--- src/rtl/sync_filter_pkg.sv ---
// Shared types and helpers for the sync_filter_bank synchroniser slice.
// Optional sticky flags are enabled in the top with SYNC_FILTER_BANK_STICKY_EN.
package sync_filter_pkg;

  localparam int STAGES_MIN = 2;

  typedef struct packed {
    logic rise;
    logic fall;
  } chan_evt_t;

  // Counter width that can hold 0..filt; never narrower than one bit.
  function automatic int cnt_width(input int filt);
    if (filt < 1) begin
      return 1;
    end else begin
      return $clog2(filt + 1);
    end
  endfunction

endpackage

--- src/rtl/sync_filter_chan.sv ---
// One synchroniser channel: flop chain, persistence filter and registered edge pulses.
// Instantiated per bit by sync_filter_bank.
module sync_filter_chan
  import sync_filter_pkg::*;
#(
  parameter int STAGES = 2,
  parameter int FILT   = 1
) (
  input  logic      clk,
  input  logic      reset,
  input  logic      d,
  output logic      q,
  output chan_evt_t evt
);

  localparam int             CW       = cnt_width(FILT);
  localparam logic [CW-1:0]  CNT_LAST = CW'(FILT - 1);

  generate
    if (STAGES < STAGES_MIN) begin : g_bad_stages
      $error("sync_filter_chan: STAGES must be at least 2");
    end
    if (FILT < 1) begin : g_bad_filt
      $error("sync_filter_chan: FILT must be at least 1");
    end
  endgenerate

  logic [STAGES-1:0] sync_r;
  logic              y_s;
  logic [CW-1:0]     cnt_r;
  logic [CW-1:0]     cnt_s;
  logic              q_r;
  logic              q_s;
  chan_evt_t         evt_r;
  chan_evt_t         evt_s;

  // Metastability chain: a plain shift register, each stage feeding only the next.
  always_ff @(posedge clk) begin
    if (reset) begin
      sync_r <= '0;
    end else begin
      sync_r <= {sync_r[STAGES-2:0], d};
    end
  end

  assign y_s = sync_r[STAGES-1];

  // A new level is accepted only after FILT consecutive samples; any return to q restarts the count.
  always_comb begin
    cnt_s = '0;
    q_s   = q_r;
    evt_s = '0;
    if (y_s == q_r) begin
      cnt_s = '0;
    end else if (cnt_r == CNT_LAST) begin
      q_s        = y_s;
      evt_s.rise = y_s;
      evt_s.fall = ~y_s;
    end else begin
      cnt_s = cnt_r + 1'b1;
    end
  end

  // Filter state and edge pulses; pulses land on the same edge as the q update.
  always_ff @(posedge clk) begin
    if (reset) begin
      cnt_r <= '0;
      q_r   <= 1'b0;
      evt_r <= '0;
    end else begin
      cnt_r <= cnt_s;
      q_r   <= q_s;
      evt_r <= evt_s;
    end
  end

  assign q   = q_r;
  assign evt = evt_r;

endmodule

--- src/rtl/sync_filter_bank.sv ---
// WIDTH-channel bank of filtered level synchronisers for asynchronous inputs.
// Define SYNC_FILTER_BANK_STICKY_EN to add per-channel latched-change flags.
module sync_filter_bank
  import sync_filter_pkg::*;
#(
  parameter int WIDTH  = 1,
  parameter int STAGES = 2,
  parameter int FILT   = 1
) (
  input  logic             clk,
  input  logic             reset,
  input  logic [WIDTH-1:0] d,
  output logic [WIDTH-1:0] q,
  output logic [WIDTH-1:0] rise,
  output logic [WIDTH-1:0] fall
`ifdef SYNC_FILTER_BANK_STICKY_EN
  ,
  output logic [WIDTH-1:0] sticky,
  input  logic [WIDTH-1:0] sticky_clr
`endif
);

  chan_evt_t chan_evt_s [WIDTH];

  generate
    for (genvar i = 0; i < WIDTH; i++) begin : g_chan
      sync_filter_chan #(
        .STAGES (STAGES),
        .FILT   (FILT)
      ) u_chan (
        .clk   (clk),
        .reset (reset),
        .d     (d[i]),
        .q     (q[i]),
        .evt   (chan_evt_s[i])
      );
      assign rise[i] = chan_evt_s[i].rise;
      assign fall[i] = chan_evt_s[i].fall;
    end
  endgenerate

`ifdef SYNC_FILTER_BANK_STICKY_EN
  logic [WIDTH-1:0] sticky_r;

  // Latched change flags; a pulse in the clearing cycle wins so no event is lost.
  always_ff @(posedge clk) begin
    if (reset) begin
      sticky_r <= '0;
    end else begin
      sticky_r <= (sticky_r & ~sticky_clr) | rise | fall;
    end
  end

  assign sticky = sticky_r;
`endif

endmodule
--- config.mk ---
export PLATFORM = ihp-sg13g2
export DESIGN_NAME = sync_filter_bank
export DESIGN_NICKNAME = d
export VERILOG_FILES = /design/src/rtl/sync_filter_pkg.sv /design/src/rtl/sync_filter_chan.sv /design/src/rtl/sync_filter_bank.sv
export SDC_FILE = /design/constraint.sdc
export NUM_CORES = 1
export LEC_CHECK = 0
export BUFFER_PORTS_ARGS = -buffer_cell sg13g2_buf_2
export CORE_AREA = 17 17 80 83
export CTS_CLUSTER_DIAMETER = 40
export DETAILED_ROUTE_END_ITERATION = 8
export DIE_AREA = 0 0 97 100
export PLACE_DENSITY = 0.3
export SYNTH_ARGS = -nofsm -noshare
export SYNTH_HDL_FRONTEND = slang
export SYNTH_SLANG_ARGS = --single-unit
--- constraint.sdc ---
create_clock -name clk -period 1.5 [get_ports clk]
set_input_delay 0.225 -clock clk [delete_from_list [all_inputs] [get_ports clk]]
set_output_delay 0.225 -clock clk [all_outputs]
set_load 0.05 [all_outputs]
==> out/metrics.cfg, run 1 <==
[die]
die_h_um = 100
initial_core_util = 0.109
pin_count = 6
num_rows = 16
dieArea_um2 = 9700
core_um2 = 3770
tapCellCount = 0
die_x_um = 97

[synth]
ys_ff_latch = 6
synth_cells = 17
synthTopCellsByArea = dfrbpq_1, nor4_2, nor2b_1
synth.largest_area_cell = dfrbpq_1
synth.distinct_cells = 9
ys_seq_area_frac = 0.717
avgSynthCellArea_um2 = 24.1
syn_area_um2 = 410
yosysWarningCount = 1
synth_top_area_share = 0.717

[clock_network]
cts_buffers = 3
htreeDepth = 1
cts_buffer_depth = 2
ctsResizeCount = 0
hold_buffers = 0
cts.sinks = 6
cts-root-buf = buf_2
cts_tree = done
clk_pin_slew_ps = 40
clk_latency_ps = 140
cts_setup_buffers = 0

[detailed_routing]
routed_wl_um = 520
wl_metal3_um = 318
drc = 0
dr.pass1.iters = 2
routed_via_density = 4.30
ant_nets = 0
wl_metal4_um = 0
drt_iter0_drc = 7
post_drt_wl_per_cell_um = 17.3
wl_metal2_um = 202
vias = 129

[sta]
rsz0062_at_grt = false
setup_viol = 0
slew_violations = 0
min_period_ps = 766
drv_fanout = 0
slew_headroom = 0.954
setup_slack_ps = 734
fin_setup_tns_ps = 0
fin_crit_sh = 0.511
tightestPinTransition_ps = 116
final_hold_viol_count = 0
fin_skew_ps = 2.05
max_freq_mhz = 1300

[power_and_ir_drop]
netSwitchingFraction = 0.136
leakage_nw = 203
seqPwrFrac = 0.729
vdd_drop_max_mv = 2.11
power.switching_mw = 0.0416
power.density_nw_per_um2 = 589
pwr-share-clk = 0.235
combPwrFrac = 0.035
internal_power_mw = 0.264

[cells_and_area]
antennaDiodeCount = 0
nets = 35
nFillCells = 287
area_growth_pct = 26.5
layout-drive-gt1-share = 0.400

[setup_path]
path_class = reg2out
reg2reg_slack_ps = 970
start_kind = flop
max_stage_delay_ps = 230
cp_top_family = flip-flops
crit_chain = buf_2
cp.arrival_ps = 540
crit_slowest_cell = dfrbpq_1
cp_max_fo = 4
crit_required_ps = 1270
worst_setup_path_end_kind = primary output
critPathBufInv = 1

[global_route]
grt_max_degree = 6
grt_pass1_wl_um = 820
grt_pass1_vias = 142
grt_use_total = 0.00981
grt_overflow_total = 0
antenna_found_initial = 0

[hold_path]
hold_path_class = in2reg

[placement]
port_buffers = 5
dpl_worst_slack_ps = 889
place_congestion = 0.470

[run_status]
status = finished clean

[run]
drv_cap = 0

[stage by stage]
| stage | cells | hold slack, ps | power [mW] | instance area (µm²) | util |
|---|---|---|---|---|---|
| 2_1_floorplan | 22 | 243 | 0.231 | 446 | - |
| 3_3_place_gp | 27 | 249 | 0.235 | 492 | 0.130 |
| 3_5_place_dp | 27 | 253 | 0.236 | 492 | 0.130 |
| 4_1_cts | 30 | 226 | 0.309 | 519 | 0.138 |
| 5_1_grt | 30 | 220 | 0.320 | 519 | 0.138 |
| 6_report | 30 | 231 | 0.306 | 519 | 0.138 |
[flip-flops by register name, indices dropped and copies added, names as in the netlist]
register,cells
g_chan.u_chan.q,1
g_chan.u_chan.sync_r,2
g_chan.u_chan.cnt_r,1
g_chan.u_chan.evt,2
[layout make-up]
type	instances	area, µm²	area share
Sequential cell	6	294	0.566
Multi-Input combinational cell	7	87.1	0.168
Tie cell	7	50.8	0.0979
Timing Repair Buffer	5	45.4	0.0874
Clock buffer	3	27.2	0.0524
Inverter	2	14.5	0.0280
[synth_stat cells]
cell type,number
inv_2,2
tielo,1
tiehi,1
nor2b_1,2
a21oi_1,1
dfrbpq_1,6
nand2_1,1
nand2b_1,1
nor4_2,2
[power groups by stage]
stage          combinational [mW]  sequential [mW]  clock, mW
3_3_place_gp               0.0103            0.225          0
6_report                   0.0108            0.223     0.0720
5_1_grt                    0.0119            0.223     0.0856
4_1_cts                    0.0106            0.223     0.0753
3_5_place_dp               0.0105            0.225          0
2_1_floorplan             0.00445            0.227          0
[placed cells by master, fill, tap and decap left out]
master	count
nand2b_1	1
a21oi_1	1
nand2_1	1
nor2b_1	2
buf_2	8
inv_2	2
nor4_2	2
tielo	1
dfrbpq_1	6
tiehi	6
[path summary, 6_finish.rpt]
| path | start | endpoint | cells past startpoint |
|---|---|---|---|
| setup / recovery | g_chan[0].u_chan.q | q | 1 |
| hold / removal | d | g_chan[0].u_chan.sync_r[0] | 2 |
| setup reg to reg | g_chan[0].u_chan.q | g_chan[0].u_chan.evt[0] | 2 |
| hold reg to reg | g_chan[0].u_chan.sync_r[0] | g_chan[0].u_chan.sync_r[1] | 1 |
[metal layers]
layer,vias to the layer above,track usage,part of all wire
Metal3,0,0.0232,0.61
Metal2,52,0.0144,0.39
Metal1,77,-,-
Metal4,0,0,0
Metal5,-,0,0
[logic make-up (layout without fill, tap and decap cells)]
group                  count (synthesis)  after routing  share of synthesized area
AND/OR/NAND/NOR                        6              6                      0.190
AO/OA/AOI/OAI                          1              1                     0.0221
flip-flops                             6              6                      0.717
buffers and inverters                  2             10                     0.0354
other                                  2              7                     0.0354
No activity file was read; power rests on OpenSTA's default activity.
==> run 2, diff against run 1 <==
Clock period 1.5 ns to 0.8 ns, I/O delays scaled along.
==> run 2 against run 1 <==
Effect of this change: utilization unchanged; hold slack worse by 100 ps; critical endpoint unchanged; flip-flop and latch count unchanged; register-to-register slack worse by 700 ps; global-route usage about the same; first-iteration DRC count up 14%; total power up 88%; critical path type unchanged; clock power up 89%; die area unchanged.
==> out/metrics.cfg, run 2 (synthesis gave the netlist of run 1 again) <==
[sta]
fin_setup_tns_ps = 0
drv_fanout = 0
setup_viol = 0
slew_violations = 0
max_freq_mhz = 1510
fin_skew_ps = 0.491
setup_slack_ps = 138
slew_headroom = 0.952
rsz0062_at_grt = false
fin_crit_sh = 0.828
final_hold_viol_count = 0
tightestPinTransition_ps = 120
min_period_ps = 662

[clock_network]
cts_tree = done
cts_buffer_depth = 2
cts_buffers = 3
clk_pin_slew_ps = 40
htreeDepth = 1
cts-root-buf = buf_2
cts.sinks = 6
clk_latency_ps = 140
ctsResizeCount = 0
hold_buffers = 0
cts_setup_buffers = 0

[global_route]
grt_use_total = 0.0100
grt_overflow_total = 0
antenna_found_initial = 0
use_metal2 = 0.0144
grt.metal4_usage = 0
grt_pass1_vias = 144
grt_max_degree = 6
grt.busiest_layer = Metal3
grtUsagemetal3 = 0.0239
grt_pass1_wl_um = 835

[cells_and_area]
instances_no_fill = 30
final_cell_mix = buf_2, dfrbpq_1, tiehi
layout_commonest_cell = buf_2
area_growth_pct = 26.5
nets = 35
design_area_um2 = 519
layout-drive-gt1-share = 0.400
antennaDiodeCount = 0

[setup_path]
crit_required_ps = 680
r2r_cells = 2
crit_slowest_cell = dfrbpq_1
start_kind = flop
cp_top_family = flip-flops
critPathBufInv = 1
r2r_end = g_chan[0].u_chan.evt[0]
cp_max_fo = 4
reg2reg_slack_ps = 270
crit_path_end = q
crit_chain = buf_2
crit_cells = 1
path_class = reg2out
max_stage_delay_ps = 230
worst_setup_path_end_kind = primary output
r2r-start = g_chan[0].u_chan.q
cp.arrival_ps = 540
critPathLaunch = g_chan[0].u_chan.q

[detailed_routing]
ant_nets = 0
vias = 134
routed_wl_um = 530
drc = 0
dr.pass1.iters = 2
routed_via_density = 4.47
post_drt_wl_per_cell_um = 17.7
drt_iter0_drc = 8

[hold_path]
hold_path_class = in2reg

[die]
core_um2 = 3770
die_h_um = 100
initial_core_util = 0.109
pin_count = 6
dieArea_um2 = 9700
num_rows = 16
die_x_um = 97
tapCellCount = 0

[placement]
dpl_worst_slack_ps = 281
port_buffers = 5
place_congestion = 0.470
place_area_um2 = 492
dp.cells = 27

[power_and_ir_drop]
leakage_nw = 204
vdd_drop_max_mv = 3.29
power.density_nw_per_um2 = 1110

[run_status]
status = finished clean

[run]
drv_cap = 0

==> run 2: cell counts in the layout (fill, tap and decap cells not counted) <==
Identical to the previous run, type by type.
==> run 2: cell type report <==
class / count / area [µm²]
fillers: 284 / 3260
flip-flops and latches: 6 / 294
multi-input cells: 7 / 87.1
tie cells: 7 / 50.8
repair buffers: 5 / 45.4
clock buffers: 3 / 27.2
inverters: 2 / 14.5
==> run 2: how the worst min path moves through the flow <==
stage | to | from | depth (start not counted)
global route | g_chan[0].u_chan.sync_r[0] | d | 2
detailed placement | g_chan[0].u_chan.sync_r[1] | g_chan[0].u_chan.sync_r[0] | 1
CTS | g_chan[0].u_chan.sync_r[0] | d | 2
floorplan | g_chan[0].u_chan.q | reset | 1
global placement | g_chan[0].u_chan.sync_r[1] | g_chan[0].u_chan.sync_r[0] | 1
finish | g_chan[0].u_chan.sync_r[0] | d | 2
==> run 2: per-stage QoR <==
stage               utilization  total power [mW]  hold WS [ps]
floorplan                     -             0.434           173
CTS                       0.138             0.580           125
finish                    0.138             0.574           130
global route              0.138             0.594           118
global placement          0.130             0.441           250
detailed placement        0.130             0.442           256
==> run 2: where the power goes <==
part	internal, mW	switching (mW)
Sequential	0.413	0.00429
Clock	0.0735	0.0627
Combinational	0.00788	0.0122
==> run 2: routing by layer <==
metal   routed length (µm)  up-vias
Metal5                   0        -
Metal4                   0        0
Metal3                 320        0
Metal2                 209       57
Metal1                   -       77
